<file path="src/rtl/rom_sprite_display_pkg.sv">
// Shared definitions for the ROM sprite display path: scale encoding,
// replica-counter helpers and RGB channel slicing.
package rom_sprite_display_pkg;

   localparam int DEF_PIX_W = 12;
   localparam int DEF_CNT_W = 11;

   typedef enum logic [1:0] {
      SCALE_1X     = 2'd0,
      SCALE_2X     = 2'd1,
      SCALE_4X     = 2'd2,
      SCALE_4X_ALT = 2'd3
   } scale_e;

   // Shift amount applied to image coordinates; the spare code behaves as 4x.
   function automatic logic [1:0] scale_shift(input logic [1:0] scale);
      case (scale)
         SCALE_1X: return 2'd0;
         SCALE_2X: return 2'd1;
         default:  return 2'd2;
      endcase
   endfunction

   // Terminal value of a replica counter for a given shift (2^s - 1).
   function automatic logic [1:0] rep_max(input logic [1:0] shift);
      case (shift)
         2'd0:    return 2'd0;
         2'd1:    return 2'd1;
         default: return 2'd3;
      endcase
   endfunction

   // LSB position of channel idx (0=r, 1=g, 2=b) in a packed {r,g,b} word.
   function automatic int unsigned chan_lsb(input int unsigned pix_w, input int unsigned idx);
      return (2 - idx) * (pix_w / 3);
   endfunction

endpackage

</file>
<file path="src/rtl/rom_sprite_display_rom_addr_gen.sv">
// Raster-to-ROM address generator. Decodes the visible window and the image
// rectangle, and walks the ROM with incremental column/line counters plus
// horizontal and vertical replica counters for integer scaling.
module rom_addr_gen
   import rom_sprite_display_pkg::*;
#(
   parameter int IMG_W  = 320,
   parameter int IMG_H  = 240,
   parameter int ADDR_W = 17,
   parameter int CNT_W  = DEF_CNT_W
) (
   input  logic              clk,
   input  logic              rst,
   input  logic [CNT_W-1:0]  h_cnt,
   input  logic [CNT_W-1:0]  v_cnt,
   input  logic [CNT_W-1:0]  h_start,
   input  logic [CNT_W-1:0]  v_start,
   input  logic [CNT_W-1:0]  h_visible,
   input  logic [CNT_W-1:0]  v_visible,
   input  logic [CNT_W-1:0]  pos_x,
   input  logic [CNT_W-1:0]  pos_y,
   input  logic [1:0]        scale,
   output logic [ADDR_W-1:0] rom_addr,
   output logic              in_img,
   output logic              vis
);

   localparam int EXT_W = CNT_W + 3;

   logic              frame_start, armed_e;
   logic [CNT_W-1:0]  pos_x_e, pos_y_e;
   logic [1:0]        shift_e, rmax;
   logic [EXT_W-1:0]  hx, vx, col, row, px, py, img_w_s, img_h_s;
   logic              h_vis, v_vis, vis_c, in_img_c, row_first;
   logic [ADDR_W-1:0] line_base_e, cur_addr;
   logic [1:0]        h_rep_cur;

   logic [CNT_W-1:0]  pos_x_q, pos_x_d, pos_y_q, pos_y_d;
   logic [1:0]        shift_q, shift_d;
   logic              armed_q, armed_d;
   logic [ADDR_W-1:0] line_base_q, line_base_d, addr_q, addr_d;
   logic [1:0]        h_rep_q, h_rep_d, v_rep_q, v_rep_d;
   logic [ADDR_W-1:0] rom_addr_q, rom_addr_d;
   logic              in_img_q, in_img_d, vis_q, vis_d;

   // Window and image-rectangle decode; frame-start cycle already sees new geometry.
   always_comb begin
      frame_start = (h_cnt == '0) && (v_cnt == '0);
      pos_x_e     = frame_start ? pos_x : pos_x_q;
      pos_y_e     = frame_start ? pos_y : pos_y_q;
      shift_e     = frame_start ? scale_shift(scale) : shift_q;
      armed_e     = frame_start || armed_q;
      rmax        = rep_max(shift_e);
      hx          = EXT_W'(h_cnt);
      vx          = EXT_W'(v_cnt);
      h_vis       = (hx >= EXT_W'(h_start)) && (hx < EXT_W'(h_start) + EXT_W'(h_visible));
      v_vis       = (vx >= EXT_W'(v_start)) && (vx < EXT_W'(v_start) + EXT_W'(v_visible));
      col         = hx - EXT_W'(h_start);
      row         = vx - EXT_W'(v_start);
      px          = EXT_W'(pos_x_e);
      py          = EXT_W'(pos_y_e);
      img_w_s     = EXT_W'(IMG_W) << shift_e;
      img_h_s     = EXT_W'(IMG_H) << shift_e;
      vis_c       = armed_e && h_vis && v_vis;
      in_img_c    = vis_c && (col >= px) && (col < px + img_w_s)
                          && (row >= py) && (row < py + img_h_s);
   end

   // Incremental address walk: reload from line_base on row entry, step on
   // horizontal replica wrap, advance line_base on vertical replica wrap.
   always_comb begin
      pos_x_d     = pos_x_q;
      pos_y_d     = pos_y_q;
      shift_d     = shift_q;
      armed_d     = armed_q;
      line_base_d = line_base_q;
      addr_d      = addr_q;
      h_rep_d     = h_rep_q;
      v_rep_d     = v_rep_q;
      rom_addr_d  = rom_addr_q;
      in_img_d    = in_img_c;
      vis_d       = vis_c;

      line_base_e = frame_start ? '0 : line_base_q;
      row_first   = in_img_c && (!in_img_q || frame_start);
      cur_addr    = row_first ? line_base_e : addr_q;
      h_rep_cur   = row_first ? 2'd0 : h_rep_q;

      if (in_img_c) begin
         rom_addr_d = cur_addr;
         if (h_rep_cur == rmax) begin
            h_rep_d = 2'd0;
            addr_d  = cur_addr + ADDR_W'(1);
         end else begin
            h_rep_d = h_rep_cur + 2'd1;
            addr_d  = cur_addr;
         end
      end else if (in_img_q) begin
         // Falling edge of in_img: the previous cycle was the row's last image pixel.
         h_rep_d = 2'd0;
         if (v_rep_q == rmax) begin
            v_rep_d     = 2'd0;
            line_base_d = line_base_q + ADDR_W'(IMG_W);
         end else begin
            v_rep_d = v_rep_q + 2'd1;
         end
      end

      if (frame_start) begin
         pos_x_d     = pos_x;
         pos_y_d     = pos_y;
         shift_d     = scale_shift(scale);
         armed_d     = 1'b1;
         line_base_d = '0;
         v_rep_d     = 2'd0;
      end
   end

   // State register; reset also disarms output until the next frame start.
   always_ff @(posedge clk) begin
      if (rst) begin
         pos_x_q     <= '0;
         pos_y_q     <= '0;
         shift_q     <= '0;
         armed_q     <= 1'b0;
         line_base_q <= '0;
         addr_q      <= '0;
         h_rep_q     <= '0;
         v_rep_q     <= '0;
         rom_addr_q  <= '0;
         in_img_q    <= 1'b0;
         vis_q       <= 1'b0;
      end else begin
         pos_x_q     <= pos_x_d;
         pos_y_q     <= pos_y_d;
         shift_q     <= shift_d;
         armed_q     <= armed_d;
         line_base_q <= line_base_d;
         addr_q      <= addr_d;
         h_rep_q     <= h_rep_d;
         v_rep_q     <= v_rep_d;
         rom_addr_q  <= rom_addr_d;
         in_img_q    <= in_img_d;
         vis_q       <= vis_d;
      end
   end

   assign rom_addr = rom_addr_q;
   assign in_img   = in_img_q;
   assign vis      = vis_q;

endmodule

</file>
<file path="src/rtl/rom_sprite_display.sv">
// ROM sprite display top: address generation, ROM-latency matching pipeline
// for the vis/in_img/key flags, and the registered colour select.
module rom_sprite_display
   import rom_sprite_display_pkg::*;
#(
   parameter int IMG_W   = 320,
   parameter int IMG_H   = 240,
   parameter int ADDR_W  = 17,
   parameter int PIX_W   = DEF_PIX_W,
   parameter int CNT_W   = DEF_CNT_W,
   parameter int ROM_LAT = 1
) (
   input  logic               clk,
   input  logic               rst,
   input  logic [CNT_W-1:0]   h_cnt,
   input  logic [CNT_W-1:0]   v_cnt,
   input  logic [CNT_W-1:0]   h_start,
   input  logic [CNT_W-1:0]   v_start,
   input  logic [CNT_W-1:0]   h_visible,
   input  logic [CNT_W-1:0]   v_visible,
   input  logic [CNT_W-1:0]   pos_x,
   input  logic [CNT_W-1:0]   pos_y,
   input  logic [1:0]         scale,
   input  logic               key_en,
   input  logic [PIX_W-1:0]   key_color,
   input  logic [PIX_W-1:0]   bg_color,
   output logic [ADDR_W-1:0]  rom_addr,
   input  logic [PIX_W-1:0]   rom_data,
   output logic [PIX_W/3-1:0] o_r,
   output logic [PIX_W/3-1:0] o_g,
   output logic [PIX_W/3-1:0] o_b,
   output logic               o_de
);

   localparam int C = PIX_W / 3;

   logic               img_s1, vis_s1;
   logic [ROM_LAT-1:0] vis_pipe_q, vis_pipe_d, img_pipe_q, img_pipe_d, key_pipe_q, key_pipe_d;
   logic [PIX_W-1:0]   rgb_q, rgb_d;
   logic               de_q, de_d;
   logic               vis_a, img_a, key_a;

   rom_addr_gen #(
      .IMG_W  (IMG_W),
      .IMG_H  (IMG_H),
      .ADDR_W (ADDR_W),
      .CNT_W  (CNT_W)
   ) u_addr_gen (
      .clk       (clk),
      .rst       (rst),
      .h_cnt     (h_cnt),
      .v_cnt     (v_cnt),
      .h_start   (h_start),
      .v_start   (v_start),
      .h_visible (h_visible),
      .v_visible (v_visible),
      .pos_x     (pos_x),
      .pos_y     (pos_y),
      .scale     (scale),
      .rom_addr  (rom_addr),
      .in_img    (img_s1),
      .vis       (vis_s1)
   );

   // Flag delay line matching ROM latency, then colour select for the output stage.
   always_comb begin
      vis_pipe_d    = vis_pipe_q;
      img_pipe_d    = img_pipe_q;
      key_pipe_d    = key_pipe_q;
      vis_pipe_d[0] = vis_s1;
      img_pipe_d[0] = img_s1;
      key_pipe_d[0] = key_en;
      for (int unsigned i = 1; i < ROM_LAT; i++) begin
         vis_pipe_d[i] = vis_pipe_q[i-1];
         img_pipe_d[i] = img_pipe_q[i-1];
         key_pipe_d[i] = key_pipe_q[i-1];
      end

      vis_a = vis_pipe_q[ROM_LAT-1];
      img_a = img_pipe_q[ROM_LAT-1];
      key_a = key_pipe_q[ROM_LAT-1];

      rgb_d = '0;
      de_d  = vis_a;
      if (vis_a) begin
         if (!img_a || (key_a && (rom_data == key_color))) rgb_d = bg_color;
         else                                              rgb_d = rom_data;
      end
   end

   // Pipeline and output registers.
   always_ff @(posedge clk) begin
      if (rst) begin
         vis_pipe_q <= '0;
         img_pipe_q <= '0;
         key_pipe_q <= '0;
         rgb_q      <= '0;
         de_q       <= 1'b0;
      end else begin
         vis_pipe_q <= vis_pipe_d;
         img_pipe_q <= img_pipe_d;
         key_pipe_q <= key_pipe_d;
         rgb_q      <= rgb_d;
         de_q       <= de_d;
      end
   end

   assign o_r  = rgb_q[chan_lsb(PIX_W, 0) +: C];
   assign o_g  = rgb_q[chan_lsb(PIX_W, 1) +: C];
   assign o_b  = rgb_q[chan_lsb(PIX_W, 2) +: C];
   assign o_de = de_q;

endmodule

</file>
<file path="config.mk">
export PLATFORM = asap7
export DESIGN_NAME = rom_sprite_display
export DESIGN_NICKNAME = d
export VERILOG_FILES = /design/src/rtl/rom_sprite_display_pkg.sv /design/src/rtl/rom_sprite_display_rom_addr_gen.sv /design/src/rtl/rom_sprite_display.sv
export SDC_FILE = /design/constraint.sdc
export NUM_CORES = 1
export LEC_CHECK = 0
export BUFFER_PORTS_ARGS = -buffer_cell BUFx4_ASAP7_75t_R
export CORE_UTILIZATION = 30
export CORNER = TC
export CTS_BUF_LIST = BUFx2_ASAP7_75t_R
export CTS_CLUSTER_SIZE = 25
export DETAILED_ROUTE_END_ITERATION = 12
export PLACE_DENSITY_LB_ADDON = 0.25
export SYNTH_ARGS = -nofsm -noshare
export SYNTH_HDL_FRONTEND = slang
export SYNTH_SLANG_ARGS = --single-unit
</file>
<file path="constraint.sdc">
# times in ps, capacitances in fF
create_clock -name clk -period 2230 [get_ports clk]
set_clock_uncertainty 10 [all_clocks]
set_input_delay 111.5 -clock clk [delete_from_list [all_inputs] [get_ports clk]]
set_output_delay 111.5 -clock clk [all_outputs]
set_load 2 [all_outputs]
</file>
<file path="asap7_excerpts/config.mk">
# Some lines of asap7/config.mk
# A value set with ?= is a default, which the design's own settings replace.
export DONT_USE_CELLS          = *x1p*_ASAP7* *xp*_ASAP7*
export DONT_USE_CELLS          += SDF* ICG*
export PLACE_DENSITY ?= 0.60
export MIN_ROUTING_LAYER       ?= M2
export MIN_CLK_ROUTING_LAYER   ?= M4
export MAX_ROUTING_LAYER       ?= M7
</file>
<file path="asap7_excerpts/tech.lef">
# Some lines of asap7/lef/asap7_tech_1x_201209.lef
LAYER M2
  TYPE ROUTING ;
  DIRECTION HORIZONTAL ;
  WIDTH 0.018 ;
  PITCH 0.045 0.036 ;
END M2
LAYER M3
  TYPE ROUTING ;
  DIRECTION VERTICAL ;
  PITCH 0.036 ;
  WIDTH 0.018 ;
END M3
LAYER M4
  TYPE ROUTING ;
  DIRECTION HORIZONTAL ;
  PITCH 0.048 ;
  WIDTH 0.024 ;
END M4
LAYER M5
  TYPE ROUTING ;
  DIRECTION VERTICAL ;
  PITCH 0.048 ;
  WIDTH 0.024 ;
END M5
LAYER M6
  TYPE ROUTING ;
  DIRECTION HORIZONTAL ;
  PITCH 0.064 ;
  WIDTH 0.032 ;
END M6
LAYER M7
  TYPE ROUTING ;
  DIRECTION VERTICAL ;
  PITCH 0.064 ;
  WIDTH 0.032 ;
  TYPE ROUTING ;
  DIRECTION VERTICAL ;
END M7
# Some lines of asap7/lef/asap7sc7p5t_28_R_1x_220121a.lef
SITE asap7sc7p5t
  CLASS CORE ;
  SIZE 0.054 BY 0.270 ;
END asap7sc7p5t
</file>
<file path="asap7_excerpts/setRC.tcl">
# Some lines of asap7/setRC.tcl
# Resistance in kohm and capacitance in fF, per um of wire. Final timing uses extracted values instead.
set_layer_rc -layer M2 -resistance 4.62311E-02 -capacitance 1.84542E-01
set_layer_rc -layer M3 -resistance 3.63251E-02 -capacitance 1.53955E-01
set_layer_rc -layer M4 -resistance 2.03083E-02 -capacitance 1.89434E-01
set_layer_rc -layer M5 -resistance 1.93005E-02 -capacitance 1.71593E-01
set_layer_rc -layer M6 -resistance 1.18619E-02 -capacitance 1.76146E-01
set_layer_rc -layer M7 -resistance 1.25311E-02 -capacitance 1.47030E-01
set_wire_rc -signal -resistance 3.23151E-02 -capacitance 1.73323E-01
set_wire_rc -clock -resistance 5.13971E-02 -capacitance 1.44549E-01
</file>
<file path="asap7_excerpts/cells.lib">
/* Parts of the Liberty data used for synthesis and timing (excerpt, values as in the source).
   Cells: for some kinds of gate, the type with the most instances after synthesis of the first run.
   It also covers part of the worst setup path after synthesis of the first run. Some of that path's
   arcs have their delay table, in full. Of an arc's conditions, only those that set its delay on
   the path are kept. The other tables are samples, cut to their first index points. Units and
   nominal conditions, the same in each file, are given once. Other cells, attributes and tables are
   omitted. */
/* asap7/lib/NLDM/asap7sc7p5t_AO_RVT_TT_nldm_211120.lib.gz */
library (asap7sc7p5t_AO_RVT_TT_nldm_211120) {
  delay_model : table_lookup;
  capacitive_load_unit (1,ff);
  leakage_power_unit : "1pW";
  time_unit : "1ps";
  voltage_unit : "1V";
  nom_temperature : 25;
  nom_voltage : 0.7;
  operating_conditions (PVT_0P7V_25C) {
    process : 1;
    temperature : 25;
    voltage : 0.7;
  }
  cell (AO21x1_ASAP7_75t_R) {
    area : 0.08748;
    leakage_power () {
      value : 121.333;
    }
    pin (Y) {
      direction : output;
      function : "(A1 * A2) + (B)";
      max_capacitance : 46.08;
    }
    pin (A1) {
      direction : input;
      capacitance : 0.556025;
      rise_capacitance : 0.556025;
      fall_capacitance : 0.547479;
    }
    pin (A2) {
      direction : input;
      capacitance : 0.57002;
      rise_capacitance : 0.57002;
      fall_capacitance : 0.56961;
    }
    pin (B) {
      direction : input;
      capacitance : 0.570737;
      rise_capacitance : 0.56451;
      fall_capacitance : 0.570737;
    }
  }
}
/* asap7/lib/NLDM/asap7sc7p5t_INVBUF_RVT_TT_nldm_220122.lib.gz */
library (asap7sc7p5t_INVBUF_RVT_TT_nldm_211120) {
  lu_table_template (delay_template_7x7_x1) {
    variable_1 : input_net_transition;
    variable_2 : total_output_net_capacitance;
  }
  cell (BUFx6f_ASAP7_75t_R) {
    area : 0.1458;
    pin (Y) {
      direction : output;
      function : "A";
      max_capacitance : 184.32;
      timing () {
        related_pin : "A";
        timing_sense : positive_unate;
        timing_type : combinational;
        cell_fall (delay_template_7x7_x1) {
          index_1 ("5, 10, 20, 40, 80, 160, 320");
          index_2 ("2.88, 5.76, 11.52, 23.04, 46.08, 92.16, 184.32");
          values ( \
            "15.8558, 18.1043, 21.8641, 28.5753, 41.4033, 66.7055, 117.228", \
            "17.6858, 19.9362, 23.7036, 30.4251, 43.2495, 68.5685, 119.083", \
            "21.2604, 23.4789, 27.2467, 33.9522, 46.7578, 72.028, 122.543", \
            "27.2737, 29.6023, 33.501, 40.2615, 53.0502, 78.4474, 128.971", \
            "35.5785, 38.1133, 42.1747, 49.1103, 61.9839, 87.2891, 137.748", \
            "46.8189, 49.6562, 54.0969, 61.3466, 74.2953, 99.6163, 150.213", \
            "62.2754, 65.5446, 70.569, 78.3292, 91.6669, 116.761, 167" \
          );
        }
      }
    }
    pin (A) {
      direction : input;
      capacitance : 1.20287;
      rise_capacitance : 1.20169;
      fall_capacitance : 1.20287;
    }
  }
  cell (INVx1_ASAP7_75t_R) {
    area : 0.04374;
    leakage_power () {
      value : 51.1588;
    }
    pin (Y) {
      direction : output;
      function : "!A";
      max_capacitance : 46.08;
    }
    pin (A) {
      direction : input;
      capacitance : 0.619928;
      rise_capacitance : 0.619928;
      fall_capacitance : 0.619647;
    }
  }
}
/* asap7/lib/NLDM/asap7sc7p5t_SEQ_RVT_TT_nldm_220123.lib */
library (asap7sc7p5t_SEQ_RVT_TT_nldm_220123) {
  power_lut_template (passive_power_template_7x1) {
    variable_1 : input_transition_time;
  }
  cell (DFFHQNx1_ASAP7_75t_R) {
    area : 0.2916;
    leakage_power () {
      value : 229.737;
    }
    pin (QN) {
      direction : output;
      function : "IQN";
      max_capacitance : 46.08;
    }
    pin (CLK) {
      direction : input;
      capacitance : 0.474736;
      rise_capacitance : 0.474467;
      fall_capacitance : 0.474736;
      internal_power () {
        when : "(!D * !QN)";
        fall_power (passive_power_template_7x1) {
          index_1 ("5, 10, 20");
          values ( \
            "0.573837, 0.570405, 0.564506" \
          );
        }
      }
    }
    pin (D) {
      direction : input;
      capacitance : 0.558822;
      rise_capacitance : 0.558822;
      fall_capacitance : 0.555706;
    }
    ff (IQN,IQNN) {
      clocked_on : "CLK";
      next_state : "!D";
    }
  }
}
/* asap7/lib/NLDM/asap7sc7p5t_SIMPLE_RVT_TT_nldm_211120.lib.gz */
library (asap7sc7p5t_SIMPLE_RVT_TT_nldm_211120) {
  lu_table_template (delay_template_7x7_x1) {
    variable_1 : input_net_transition;
    variable_2 : total_output_net_capacitance;
  }
  power_lut_template (power_template_7x7_x1) {
    variable_1 : input_transition_time;
    variable_2 : total_output_net_capacitance;
  }
  cell (AND2x2_ASAP7_75t_R) {
    area : 0.08748;
    leakage_power () {
      value : 149.786;
    }
    pin (Y) {
      direction : output;
      function : "(A * B)";
      max_capacitance : 92.16;
    }
    pin (A) {
      direction : input;
      capacitance : 0.483326;
      rise_capacitance : 0.483326;
      fall_capacitance : 0.470103;
    }
    pin (B) {
      direction : input;
      capacitance : 0.526322;
      rise_capacitance : 0.526025;
      fall_capacitance : 0.526322;
    }
  }
  cell (FAx1_ASAP7_75t_R) {
    area : 0.20412;
    pin (CON) {
      direction : output;
      function : "(!A * !B) + (!A * !CI) + (!B * !CI)";
      max_capacitance : 46.08;
      timing () {
        related_pin : "CI";
        timing_sense : negative_unate;
        timing_type : combinational;
        when : "(!A * B)";
        cell_rise (delay_template_7x7_x1) {
          index_1 ("5, 10, 20, 40, 80, 160, 320");
          index_2 ("0.72, 1.44, 2.88, 5.76, 11.52, 23.04, 46.08");
          values ( \
            "18.5292, 24.3588, 35.7799, 58.4032, 103.493, 193.529, 373.62", \
            "20.0723, 25.8776, 37.3081, 60.1437, 105.255, 195.299, 375.353", \
            "23.0903, 28.9828, 40.3977, 63.193, 108.287, 198.24, 378.392", \
            "29.4827, 35.5839, 47.0042, 69.6555, 114.823, 204.723, 384.704", \
            "38.4409, 46.6601, 60.2238, 83.0802, 127.573, 217.715, 398.184", \
            "50.8361, 61.5532, 79.7082, 108.747, 155.583, 244.996, 424.536", \
            "67.4513, 81.5754, 105.874, 144.815, 205.82, 300.854, 479.231" \
          );
        }
      }
    }
    pin (SN) {
      direction : output;
      function : "(A * B * !CI) + (A * !B * CI) + (!A * B * CI) + (!A * !B * !CI)";
      max_capacitance : 46.08;
    }
    pin (A) {
      direction : input;
      capacitance : 1.82696;
      rise_capacitance : 1.82329;
      fall_capacitance : 1.82696;
    }
    pin (B) {
      direction : input;
      capacitance : 1.99671;
      rise_capacitance : 1.99586;
      fall_capacitance : 1.99671;
    }
    pin (CI) {
      direction : input;
      capacitance : 1.49446;
      rise_capacitance : 1.4923;
      fall_capacitance : 1.49446;
    }
  }
  cell (XNOR2x2_ASAP7_75t_R) {
    area : 0.16038;
    leakage_power () {
      value : 236.537;
    }
    pin (Y) {
      direction : output;
      function : "(A * B) + (!A * !B)";
      max_capacitance : 92.16;
      timing () {
        related_pin : "B";
        timing_sense : negative_unate;
        timing_type : combinational;
        when : "!A";
        cell_fall (delay_template_7x7_x1) {
          index_1 ("5, 10, 20, 40, 80, 160, 320");
          index_2 ("1.44, 2.88, 5.76, 11.52, 23.04, 46.08, 92.16");
          values ( \
            "34.1295, 37.7838, 43.7251, 54.0229, 73.1925, 110.789, 185.707", \
            "35.6131, 39.2336, 45.1802, 55.4651, 74.6497, 112.252, 187.178", \
            "38.2382, 41.883, 47.8217, 58.1077, 77.2829, 114.908, 189.825", \
            "42.1618, 45.8018, 51.7357, 62.0223, 81.1895, 118.785, 193.701", \
            "47.7911, 51.4048, 57.3205, 67.564, 86.7248, 124.338, 199.27", \
            "55.7011, 59.3283, 65.2642, 75.5284, 94.6766, 132.29, 207.137", \
            "66.5066, 70.1011, 76.0546, 86.3914, 105.582, 143.169, 218.006" \
          );
        }
      }
      internal_power () {
        related_pin : "B";
        when : "!A";
        rise_power (power_template_7x7_x1) {
          index_1 ("5, 10, 20");
          index_2 ("1.44, 2.88");
          values ( \
            "0.489691, 0.497529", \
            "0.485732, 0.493245", \
            "0.479902, 0.487415" \
          );
        }
      }
    }
    pin (A) {
      direction : input;
      capacitance : 0.972655;
      rise_capacitance : 0.968393;
      fall_capacitance : 0.972655;
    }
    pin (B) {
      direction : input;
      capacitance : 0.940348;
      rise_capacitance : 0.940348;
      fall_capacitance : 0.83577;
    }
  }
}
</file>
== The excerpt's cells in the synthesized netlist of the first run ==
Cells by type
  INVx1: count 136, total area 5.949 sq um
  AND2x2: count 96, total area 8.398 sq um
  DFFHQNx1: count 92, total area 26.827 sq um
  XNOR2x2: count 69, total area 11.066 sq um
  AO21x1: count 65, total area 5.686 sq um
  FAx1: count 9, total area 1.837 sq um
  BUFx6f: count 7, total area 1.021 sq um
  other types (38): count 673, total area 77.420 sq um
  total: count 1147, total area 138.204 sq um

== Cell delays on the worst setup path before layout of the first run ==
No wires, ideal clock.
Start of the path
  kind: input-to-reg
  arrival at the input port: 111.5 ps
Arc by arc
  BUFx2: arc A -> Y, transitions fall -> fall, slew at the input 0.0 ps, load capacitance 5.50 fF, arc delay 24.6 ps, arrival at the output 136.1 ps
  AND2x2: arc A -> Y, transitions fall -> fall, slew at the input 22.8 ps, load capacitance 0.96 fF, arc delay 25.3 ps, arrival at the output 161.4 ps
  MAJx2: arc C -> Y, transitions fall -> fall, slew at the input 8.6 ps, load capacitance 0.62 fF, arc delay 26.3 ps, arrival at the output 187.7 ps
  INVx1: arc A -> Y, transitions fall -> rise, slew at the input 9.5 ps, load capacitance 1.49 fF, arc delay 11.6 ps, arrival at the output 199.3 ps
  FAx1: arc CI -> CON, transitions rise -> fall, slew at the input 15.9 ps, load capacitance 1.49 fF, arc delay 22.2 ps, arrival at the output 221.6 ps
  FAx1: arc CI -> CON, transitions fall -> rise, slew at the input 33.9 ps, load capacitance 0.62 fF, arc delay 26.7 ps, arrival at the output 248.2 ps
  INVx1: arc A -> Y, transitions rise -> fall, slew at the input 37.8 ps, load capacitance 1.49 fF, arc delay 17.6 ps, arrival at the output 265.8 ps
  FAx1: arc CI -> CON, transitions fall -> rise, slew at the input 19.2 ps, load capacitance 2.11 fF, arc delay 34.1 ps, arrival at the output 299.9 ps
  FAx1: arc CI -> CON, transitions rise -> fall, slew at the input 56.4 ps, load capacitance 1.79 fF, arc delay 35.8 ps, arrival at the output 335.7 ps
  MAJx2: arc C -> Y, transitions fall -> fall, slew at the input 44.0 ps, load capacitance 0.96 fF, arc delay 36.4 ps, arrival at the output 372.1 ps
  MAJx2: arc C -> Y, transitions fall -> fall, slew at the input 10.7 ps, load capacitance 1.93 fF, arc delay 30.1 ps, arrival at the output 402.2 ps
  MAJx2: arc C -> Y, transitions fall -> fall, slew at the input 13.9 ps, load capacitance 0.96 fF, arc delay 28.7 ps, arrival at the output 430.9 ps
  MAJx2: arc C -> Y, transitions fall -> fall, slew at the input 10.8 ps, load capacitance 0.84 fF, arc delay 27.5 ps, arrival at the output 458.4 ps
  XNOR2x2: arc B -> Y, transitions fall -> rise, slew at the input 10.4 ps, load capacitance 1.41 fF, arc delay 29.8 ps, arrival at the output 488.1 ps
  XNOR2x2: arc B -> Y, transitions rise -> fall, slew at the input 12.4 ps, load capacitance 0.39 fF, arc delay 33.6 ps, arrival at the output 521.7 ps
  OA211x2: arc B -> Y, transitions fall -> fall, slew at the input 8.4 ps, load capacitance 1.73 fF, arc delay 37.1 ps, arrival at the output 558.8 ps
  AO211x2: arc A1 -> Y, transitions fall -> fall, slew at the input 16.6 ps, load capacitance 2.92 fF, arc delay 29.8 ps, arrival at the output 588.7 ps
  AO211x2: arc C -> Y, transitions fall -> fall, slew at the input 15.7 ps, load capacitance 2.51 fF, arc delay 28.2 ps, arrival at the output 616.8 ps
  OR4x1: arc C -> Y, transitions fall -> fall, slew at the input 14.4 ps, load capacitance 2.50 fF, arc delay 46.8 ps, arrival at the output 663.6 ps
  BUFx6f: arc A -> Y, transitions fall -> fall, slew at the input 26.2 ps, load capacitance 7.63 fF, arc delay 26.6 ps, arrival at the output 690.3 ps
  OR3x1: arc C -> Y, transitions fall -> fall, slew at the input 13.7 ps, load capacitance 3.32 fF, arc delay 41.0 ps, arrival at the output 731.2 ps
  AOI211x1: arc A2 -> Y, transitions fall -> rise, slew at the input 29.2 ps, load capacitance 3.47 fF, arc delay 34.6 ps, arrival at the output 765.8 ps
  AND5x1: arc C -> Y, transitions rise -> rise, slew at the input 56.3 ps, load capacitance 0.57 fF, arc delay 46.9 ps, arrival at the output 812.8 ps
  AO21x2: arc B -> Y, transitions rise -> rise, slew at the input 16.1 ps, load capacitance 0.56 fF, arc delay 17.4 ps, arrival at the output 830.2 ps
End of the path
  arrival time: 830.2 ps
  required time: 2203.1 ps
  path slack: 1372.9 ps

==> out/qor.yml, run 1 <==
fin_setup_tns_ps: 0
grt_pass1_wl_um: 5220
n_antenna_cell: 0
crit_chain: "BUFx4 > OR4x1 > NOR3x1 > AND3x1 > OR3x1 > INVx1 > FAx1 > INVx1 > NAND2x1 > FAx1 > XNOR2x2 > AND2x2 > AO221x1 > AO21x1 > AOI22x1 > AND3x1 > AND2x2 > AND4x1 > AND4x1 > AO211x2"
crit_path_start_kind: "input port"
ant_nets: 0
routed-via-count: 10678
criticalPathCategory: "input port to register"
min-delay-start: "u_addr_gen.vis"
startpoint: "h_cnt[2]"
portBuffers: 158
setup_ws_ps: 1240
synth_warnings: 1
cts_made_buffers: 9
clockRootBuffer: "BUFx2"
wl_per_cell_um: 2.38
wirelength_um: 3390
cp.required_ps: 2282
max-slew-margin-rel_pct: 22.3
grt.total_usage_pct: 7.30
drtIter0Drc: 273
syn_avg_cell_area_um2: 0.120
period_needed_ps: 990
place_ws_ps: 1162
rsz0062_at_grt: "no"
m3WireLength_um: 1650
final_common_cell: "BUFx4"
post-cts-setup-buffers: 0
rows: 79
ys_seq_area_share_pct: 19.4
ys_seq_elements: 92
worst_pin_slew_ps: 249
drv_slew: 0
cts.sinks: 92
most-common-layout-cells: "BUFx4 (158), INVx1 (136), AND2x2 (96)"
cts_resized: 0
drive_gt1_share_pct: 45.3
syn-cell-area_um2: 138
gp_congestion: 0.547
die_area_um2: 551
power_density_mw_per_mm2: 809
final_util_pct: 34.2
num_io_pins: 159
vdd_ir_drop_max_mv: 0.235
clockBufferDepth: 2
netlist_instances: 1147
arrival_ps: 1042
maxCapViolations: 0
die_w_um: 23.5
hold_buffers: 0
core_um2: 456
syn_to_final_growth_pct: 12.9
fin_cells: 1422
first_pass_iters: 4
run_status: "finished clean"
die_y_um: 23.5
yosysUniqueCellTypes: 45
n_fill_cell: 2208
path_clk_slew_ps: 55
overflow: 0
r2r-start: "u_addr_gen.shift_q[1]"
start_util_pct: 30.3
detail_route.vias_per_cell: 7.51
clk_latency_ps: 79
crit_path_top_delay_cell: "AND3x1"
dr_wl_m4_um: 229
setup_viol: 0
grt_max_degree: 43
min_path_type: "register to register"
critPathMaxFanout: 30
place_hpwl_um: 2740
drc: 0
dp_cells: 1406
htree_levels: 3
final_net_count: 1397
endpoint_kind: "register"
cts_tree: "done"
cellLeakagePower_uw: 0.142
max_stage_delay_ps: 129
fin_crit_sh_pct: 44.4
hold_viol: 0
fmax_mhz: 1010
wl_m2_um: 1390
first_global_vias: 10002
syn_nets: 1285
area by class of cell:
class                      count  area, um2  share of cell area, %
inverter                     136       5.95                   3.81
tap                          158       4.61                   2.95
clock inverter                 7       1.18                  0.757
multi-input combinational    860        101                   64.4
sequential                    92       26.8                   17.2
timing repair buffer         160       16.3                   10.4
clock buffer                   9      0.656                  0.420
power by group:
group	switching, uW	internal (uW)
sequential	0.00796	48.4
combinational	22.7	27.3
clock	21.1	6.62
per-stage QoR:
step / instance area [um2] / total power (uW) / hold slack [ps]
finish: 156 / 126 / 38.8
global route: 156 / 131 / 30.9
CTS: 156 / 127 / 35.3
detailed placement: 154 / 101 / 39.2
global placement: 154 / 101 / 39.6
floorplan: 138 / 89.6 / 38.9
metal layers:
metal  vias to the layer above  GRT usage [%]  share of wire [%]
M1                        4268              -                  -
M2                        5830           16.9                 41
M5                           0           1.69                3.2
M6                           0              0                  0
M3                         478           15.0                 49
M4                         102           1.87                6.8
M7                           -              0                  0
synth_stat cells (all sizes together):
| cell | instances | share of area [%] |
|---|---|---|
| OA22 | 6 | 0.63 |
| OA21 | 49 | 3.6 |
| AO221 | 22 | 2.3 |
| OAI21 | 20 | 1.7 |
| OA211 | 41 | 3.5 |
| OR5 | 8 | 0.68 |
| NOR3 | 7 | 0.81 |
| MAJ | 33 | 3.1 |
| AO211 | 8 | 1.4 |
| AND2 | 96 | 6.1 |
| OA221 | 2 | 0.34 |
| AO22 | 12 | 1.1 |
| NOR2 | 48 | 3.0 |
| OR4 | 22 | 1.6 |
| OA222 | 2 | 0.25 |
| DFFHQN | 92 | 19 |
| AND5 | 11 | 0.93 |
| INV | 136 | 4.3 |
| NAND2 | 55 | 3.5 |
| AOI21 | 27 | 2.3 |
| FA | 9 | 1.3 |
| AO222 | 3 | 0.38 |
| AO31 | 16 | 2.7 |
| NAND3 | 3 | 0.35 |
| OR2 | 31 | 2.0 |
| AOI211 | 14 | 1.8 |
| AOI22 | 3 | 0.32 |
| XNOR2 | 71 | 8.3 |
| OA31 | 8 | 1.3 |
| AND4 | 29 | 2.1 |
| OR3 | 49 | 3.1 |
| XOR2 | 30 | 3.5 |
| AND3 | 40 | 2.5 |
| AO21 | 66 | 4.2 |
| OAI22 | 2 | 0.21 |
| BUF | 59 | 3.6 |
| AO32 | 10 | 0.84 |
| AOI221 | 7 | 1.0 |
cells by family after synthesis:
family	share of synthesized area (%)
simple gates	26.7
buf+inv	7.86
fa+ha+maj	4.46
flops	19.4
xor+xnor	11.7
compound gates	29.8
flip-flops by register name, indices dropped and copies added, names as in the netlist, 2 cells and up:
| register | count |
|---|---|
| u_addr_gen.rom_addr | 17 |
| u_addr_gen.line_base_q | 11 |
| u_addr_gen.addr_q | 17 |
| u_addr_gen.v_rep_q | 2 |
| u_addr_gen.shift_q | 2 |
| u_addr_gen.pos_x_q | 11 |
| u_addr_gen.pos_y_q | 11 |
| rgb_q | 12 |
| u_addr_gen.h_rep_q | 2 |
critical path, delay by kind of cell:
| kind | cells | cell delay [ps] |
|---|---|---|
| compound gates | 4 | 123 |
| xor+xnor | 1 | 38 |
| fa+ha+maj | 2 | 66 |
| buf+inv | 3 | 85 |
| simple gates | 10 | 597 |
path summary, 6_finish.rpt:
path                           endpoint  slack [ps]  cells after the start
hold reg to reg                    de_d          39                      1
setup / recovery  u_addr_gen.addr_q[13]        1240                     20
setup reg to reg  u_addr_gen.addr_q[13]        1423                     18
hold / removal                     de_d          39                      1
No activity file was read; power rests on OpenSTA's default activity.
==> run 2: changes to the inputs <==
==> constraint.sdc (replaced) <==
# times in ps, capacitances in fF
create_clock -name clk -period 1037 [get_ports clk]
set_clock_uncertainty 10 [all_clocks]
set_input_delay 51.85 -clock clk [delete_from_list [all_inputs] [get_ports clk]]
set_output_delay 51.85 -clock clk [all_outputs]
set_load 2 [all_outputs]
==> run 2 against run 1 <==
Critical path depth is 1 higher; first-iteration DRC count decreased by 17%; largest power group unchanged; worst setup slack worse by 1000 ps; combinational power increased by 120%; sequential power grew 110%; die area unchanged; total power rose by 110%; via count grew 2.2%; wire length shrank 1.8%; core utilization increased by 0.33 points; critical path type unchanged.
==> out/qor.yml, run 2 (synthesized netlist as in run 1, its figures left out) <==
run_status: "finished clean"  # unchanged
startpoint: "h_cnt[2]"  # unchanged
power_density_mw_per_mm2: 1690  # was 809 mW/mm2
worstHoldEndpoint: "u_addr_gen.rom_addr[5]"  # was de_d
portBuffers: 158  # unchanged
wl_m2_um: 1380  # was 1390 um
cts.sinks: 92  # unchanged
start_util_pct: 30.3  # unchanged
power.total_uw: 266  # was 126 uW
syn_to_final_growth_pct: 14.0  # was 12.9%
num_io_pins: 159  # unchanged
drc: 0  # unchanged
cellLeakagePower_uw: 0.144  # was 0.142 uW
wirelength_um: 3320  # was 3390 um
cts_resized: 0  # unchanged
hold_viol: 0  # unchanged
n_antenna_cell: 0  # unchanged
core_um2: 456  # unchanged
worstReg2RegEnd: "u_addr_gen.addr_q[13]"  # unchanged
m3WireLength_um: 1600  # was 1650 um
dr_wl_m4_um: 240  # was 229 um
rows: 79  # unchanged
place_hpwl_um: 2670  # was 2740 um
arrival_ps: 888  # was 1042 ps
ff2ff_path_depth: 19  # was 18
drtIter0Drc: 226  # was 273
detail_route.vias_per_cell: 7.57  # was 7.51
crit_path_top_delay_cell: "OR3x1"  # was AND3x1
hold_buffers: 16  # was 0
place_ws_ps: 125  # was 1162 ps
period_needed_ps: 837
die_y_um: 23.5  # unchanged
endpoint_kind: "register"  # unchanged
r2r-start: "u_addr_gen.shift_q[1]"  # unchanged
cts_made_buffers: 9  # unchanged
clk_latency_ps: 77  # was 79 ps
crit_buf_inv: 4  # was 3
path_clk_slew_ps: 55  # about the same
gp_congestion: 0.542  # was 0.547
cp.required_ps: 1088  # was 2282 ps
fmax_mhz: 1200
ant_nets: 0  # unchanged
maxCapViolations: 0  # unchanged
critPathMaxFanout: 26  # was 30
crit_chain: "BUFx4 > OR4x1 > OR3x1 > OR3x1 > BUFx3 > NOR2x1 > AO21x1 > FAx1 > INVx1 > AND4x1 > AO221x1 > XNOR2x2 > AO221x1 > AO21x1 > AOI22x1 > AND3x1 > BUFx3 > AND2x2 > AND4x1 > AND4x1 > AO211x2"  # was BUFx4 > OR4x1 > NOR3x1 > AND3x1 > OR3x1 > INVx1 > FAx1 > INVx1 > NAND2x1 > FAx1 > XNOR2x2 > AND2x2 > AO221x1 > AO21x1 > AOI22x1 > AND3x1 > AND2x2 > AND4x1 > AND4x1 > AO211x2
vdd_ir_drop_max_mv: 0.614  # was 0.235 mV
final_util_pct: 34.5  # was 34.2%
worst_pin_slew_ps: 180  # was 249 ps
setup_viol: 0  # unchanged
drive_gt1_share_pct: 46.1  # was 45.3%
final_net_count: 1419  # was 1,397
min_path_type: "input port to register"  # was register to register
final_common_cell: "BUFx4"  # unchanged
wl_per_cell_um: 2.30  # was 2.38 um
cts_tree: "done"  # unchanged
whs_path_depth: 2  # was 1
routed-via-count: 10917  # was 10.7k
rsz0062_at_grt: "no"  # unchanged
clockBufferDepth: 2  # unchanged
grt_pass1_wl_um: 5150  # was 5220 um
rrSetupSlack_ps: 281  # was 1423 ps
fin_crit_sh_pct: 80.7
crit_path_start_kind: "input port"  # unchanged
die_area_um2: 551  # unchanged
htree_levels: 3  # unchanged
top_layer: "M5"  # unchanged
drv_slew: 0  # unchanged
overflow: 0  # unchanged
crit_family: "simple AND/OR/NAND/NOR gates"  # unchanged
setup_ws_ps: 200  # was 1240 ps
max_stage_delay_ps: 70  # was 129 ps
post-cts-setup-buffers: 0  # unchanged
grt.total_usage_pct: 7.18  # was 7.30%
most-common-layout-cells: "BUFx4 (158), INVx1 (136), AND2x2 (96)"  # unchanged
first_global_vias: 10049  # about the same
clockRootBuffer: "BUFx2"  # unchanged
grt_max_degree: 43  # unchanged
die_w_um: 23.5  # unchanged
min-delay-start: "rst"  # was u_addr_gen.vis
max-slew-margin-rel_pct: 43.7  # was 22.3%
criticalPathCategory: "input port to register"  # unchanged
worst_path_most_repeated_cell: "AND4x1"
n_fill_cell: 2200  # was 2,208
fin_setup_tns_ps: 0  # unchanged
first_pass_iters: 4  # unchanged
-- run 2: cell types whose count changed in the layout (fill, tap and decap cells not counted) --
cell          before  now
BUFx2              9   25
BUFx3              2    8
INVx5              3    0
INVx3              0    2
CKINVDCx5p33       1    2
CKINVDCx8          1    0
INVx6              0    1
INVx8              1    0
-- run 2: stage by stage --
step	cells	hold slack (ps)	area (um2)
2_1_floorplan	1147	38.9	138
3_3_place_gp	1412	41.2	155
3_5_place_dp	1412	41.0	155
4_1_cts	1443	3.99	158
5_1_grt	1443	2.62	158
6_report	1443	9.03	158
-- run 2: how the worst max path moves through the flow --
stage | endpoint | slack (ps) | cells after the start
after floorplan | u_addr_gen.addr_q[14] | 240 | 24
after global placement | u_addr_gen.addr_q[13] | 135 | 21
after detailed placement | u_addr_gen.addr_q[13] | 125 | 21
after CTS | u_addr_gen.addr_q[13] | 215 | 21
after global routing | u_addr_gen.addr_q[13] | 179 | 21
final | u_addr_gen.addr_q[13] | 200 | 21
-- run 2: cell type report --
class / instances / area, um2 / share of cell area [%]
well taps: 158 / 4.61 / 2.92
multi-input cells: 860 / 101 / 63.8
clock inverters: 6 / 0.991 / 0.629
flip-flops and latches: 92 / 26.8 / 17.0
clock buffers: 9 / 0.656 / 0.416
repair buffers: 182 / 18.0 / 11.4
inverters: 136 / 5.95 / 3.78
-- run 2: layer usage --
layer	vias up	GRT usage, %
M1	4310	-
M4	93	1.94
M7	-	0
M5	0	1.65
M3	509	14.3
M2	6005	17.0
M6	0	0
-- run 2: worst register-to-register path, stage delays in order, from the launching register on --
cell and delay (ps):
DFFHQNx1 66, INVx1 15, AO31x2 33, AND2x2 40, NOR2x1 22, AOI211x1 22, FAx1 29, INVx1 30
AND4x1 45, AO221x1 36, XNOR2x2 41, AO221x1 31, AO21x1 32, AOI22x1 42, AND3x1 46, BUFx3 45
AND2x2 68, AND4x1 38, AND4x1 33, AO211x2 24
-- run 2: where the power goes --
group          leakage, uW  total (uW)  switching (uW)  internal (uW)
Combinational        0.122         108            48.8           59.6
Sequential          0.0201         104          0.0167            104
Clock              0.00131        53.1            40.8           12.4
==> run 3: changes to the inputs <==
==> constraint.sdc (replaced) <==
# times in ps, capacitances in fF
create_clock -name clk -period 800 [get_ports clk]
set_clock_uncertainty 10 [all_clocks]
set_input_delay 40 -clock clk [delete_from_list [all_inputs] [get_ports clk]]
set_output_delay 40 -clock clk [all_outputs]
set_load 2 [all_outputs]
==> run 3 against run 2 <==
Total power rose by 28%; critical endpoint is now u_addr_gen.addr_q[14]; largest cell class unchanged; worst setup slack got worse by 110 ps; wire length rose by 0.36%; critical path depth rose by 2; non-clock buffer count rose by 36; first-iteration DRC count fell by 19%; sequential power rose by 30%; cell count rose by 2.5%; clock-buffer cell count rose by 1.
==> out/qor.yml, run 3 (synthesized netlist as in run 1, its figures left out) <==
run_status: "finished clean"  # unchanged
ant_nets: 0  # unchanged
gp_congestion: 0.547  # was 0.542
crit_path_top_delay_cell: "OR4x1"  # was OR3x1
cts_resized: 0  # unchanged
worst_pin_slew_ps: 106  # was 180 ps
grt.total_usage_pct: 7.22  # was 7.18%
vdd_ir_drop_max_mv: 0.621  # was 0.614 mV
clockRootBuffer: "BUFx2"  # unchanged
clk_latency_ps: 74  # was 77 ps
start_util_pct: 30.3  # unchanged
critPathMaxFanout: 6  # was 26
wirelength_um: 3340  # was 3320 um
portBuffers: 158  # unchanged
n_fill_cell: 2228  # was 2,200
syn_to_final_growth_pct: 15.9  # was 14.0%
grt_pass1_wl_um: 5190  # was 5150 um
criticalPathCategory: "input port to register"  # unchanged
finalInstanceArea_um2: 160  # was 158 um2
max_stage_delay_ps: 56  # was 70 ps
cp.required_ps: 851  # was 1088 ps
period_needed_ps: 713
arrival_ps: 764  # was 888 ps
clockBufferDepth: 2  # unchanged
drive_gt1_share_pct: 47.6  # was 46.1%
detail_route.vias_per_cell: 7.28  # was 7.57
crit_chain: "BUFx4 > AND2x2 > MAJx2 > INVx1 > FAx1 > FAx1 > INVx1 > FAx1 > FAx1 > MAJx2 > MAJx2 > MAJx2 > MAJx2 > XNOR2x2 > XNOR2x2 > OA211x2 > AO211x2 > AO211x2 > OR4x1 > OR3x1 > AOI211x1 > AND5x1 > AO21x2"  # was BUFx4 > OR4x1 > OR3x1 > OR3x1 > BUFx3 > NOR2x1 > AO21x1 > FAx1 > INVx1 > AND4x1 > AO221x1 > XNOR2x2 > AO221x1 > AO21x1 > AOI22x1 > AND3x1 > BUFx3 > AND2x2 > AND4x1 > AND4x1 > AO211x2
cellLeakagePower_uw: 0.150  # was 0.144 uW
rsz0062_at_grt: "no"  # unchanged
fin_crit_sh_pct: 89.1
crit_path_start_kind: "input port"  # unchanged
cts_made_buffers: 9  # unchanged
hold_slack_ps: 10.4  # was 9.03 ps
most-common-layout-cells: "BUFx4 (158), INVx1 (136), AND2x2 (96)"  # unchanged
drv_slew: 0  # unchanged
place_hpwl_um: 2730  # was 2670 um
cts_tree: "done"  # unchanged
endpoint_kind: "register"  # unchanged
max-slew-margin-rel_pct: 66.8  # was 43.7%
n_antenna_cell: 0  # unchanged
setup_viol: 0  # unchanged
grt_max_degree: 43  # unchanged
cts.sinks: 92  # unchanged
fmax_mhz: 1400
num_io_pins: 159  # unchanged
die_area_um2: 551  # unchanged
drtIter0Drc: 183  # was 226
path_clk_slew_ps: 49  # was 55 ps
routed-via-count: 10767  # was 10.9k
min_path_type: "input port to register"  # unchanged
wl_per_cell_um: 2.26  # was 2.30 um
die_w_um: 23.5  # unchanged
hold_viol: 0  # unchanged
maxCapViolations: 0  # unchanged
htree_levels: 3  # unchanged
fin_cells: 1479  # was 1,443
overflow: 0  # unchanged
die_y_um: 23.5  # unchanged
worst_path_most_repeated_cell: "MAJx2"  # was AND4x1
drc: 0  # unchanged
post-cts-setup-buffers: 0  # unchanged
power_density_mw_per_mm2: 2130  # was 1690 mW/mm2
final_common_cell: "BUFx4"  # unchanged
fin_setup_tns_ps: 0  # unchanged
first_pass_iters: 4  # unchanged
first_global_vias: 10130  # was 10.0k
dp_cells: 1444  # was 1,412
rows: 79  # unchanged
core_um2: 456  # unchanged
final_net_count: 1455  # was 1,419
placed_area_um2: 158  # was 155 um2
run 3: path summary, 6_finish.rpt:
check | from | endpoint | slack, ps | cells after the start
worst max-delay path | v_visible[0] | u_addr_gen.addr_q[14] | 87 | 23
worst min-delay path | bg_color[10] | rgb_q[10] | 10 | 4
worst max register to register | u_addr_gen.shift_q[1] | u_addr_gen.addr_q[14] | 125 | 18
worst min register to register | u_addr_gen.vis | de_d | 32 | 1
run 3: metal layers:
layer	global-route usage, %	wire (um)
M2	17.0	1420
M3	14.5	1610
M4	1.68	202
M5	1.94	109
M6	0	0
M7	0	0
run 3: what timing repair did:
action | in CTS | in global routing
hold endpoints to repair | 20 | 3
hold buffers | 17 | 3
setup endpoints to repair | 0 | 0
run 3: cell type report:
class / instances / area [um2] / area share [%]
Tap cell: 158 / 4.61 / 2.88
Clock buffer: 10 / 0.729 / 0.455
Clock inverter: 5 / 0.365 / 0.228
Inverter: 136 / 5.95 / 3.71
Timing Repair Buffer: 218 / 21.1 / 13.2
Multi-Input combinational cell: 860 / 101 / 62.8
Sequential cell: 92 / 26.8 / 16.8
run 3: power by group:
part | internal, uW | leakage [uW] | switching (uW)
Clock | 15.0 | 0.00107 | 49.5
Combinational | 78.0 | 0.129 | 63.1
Sequential | 135 | 0.0201 | 0.0198
run 3: worst max-delay path: cells and delay by family:
kind | cells | cell delay [ps]
AND/OR/NAND/NOR | 4 | 171
XOR/XNOR | 2 | 65
AO/OA/AOI/OAI | 5 | 155
buffers and inverters | 3 | 54
adder cells (fa/ha/maj) | 9 | 275
run 3: through the flow:
stage / utilization (%) / power, uW / setup slack, ps
floorplan: - / 250 / 14.4
global placement: 34.5 / 281 / 13.1
detailed placement: 34.5 / 281 / 10.3
CTS: 35.1 / 343 / 93.8
global route: 35.1 / 354 / 73.6
finish: 35.1 / 340 / 87.2
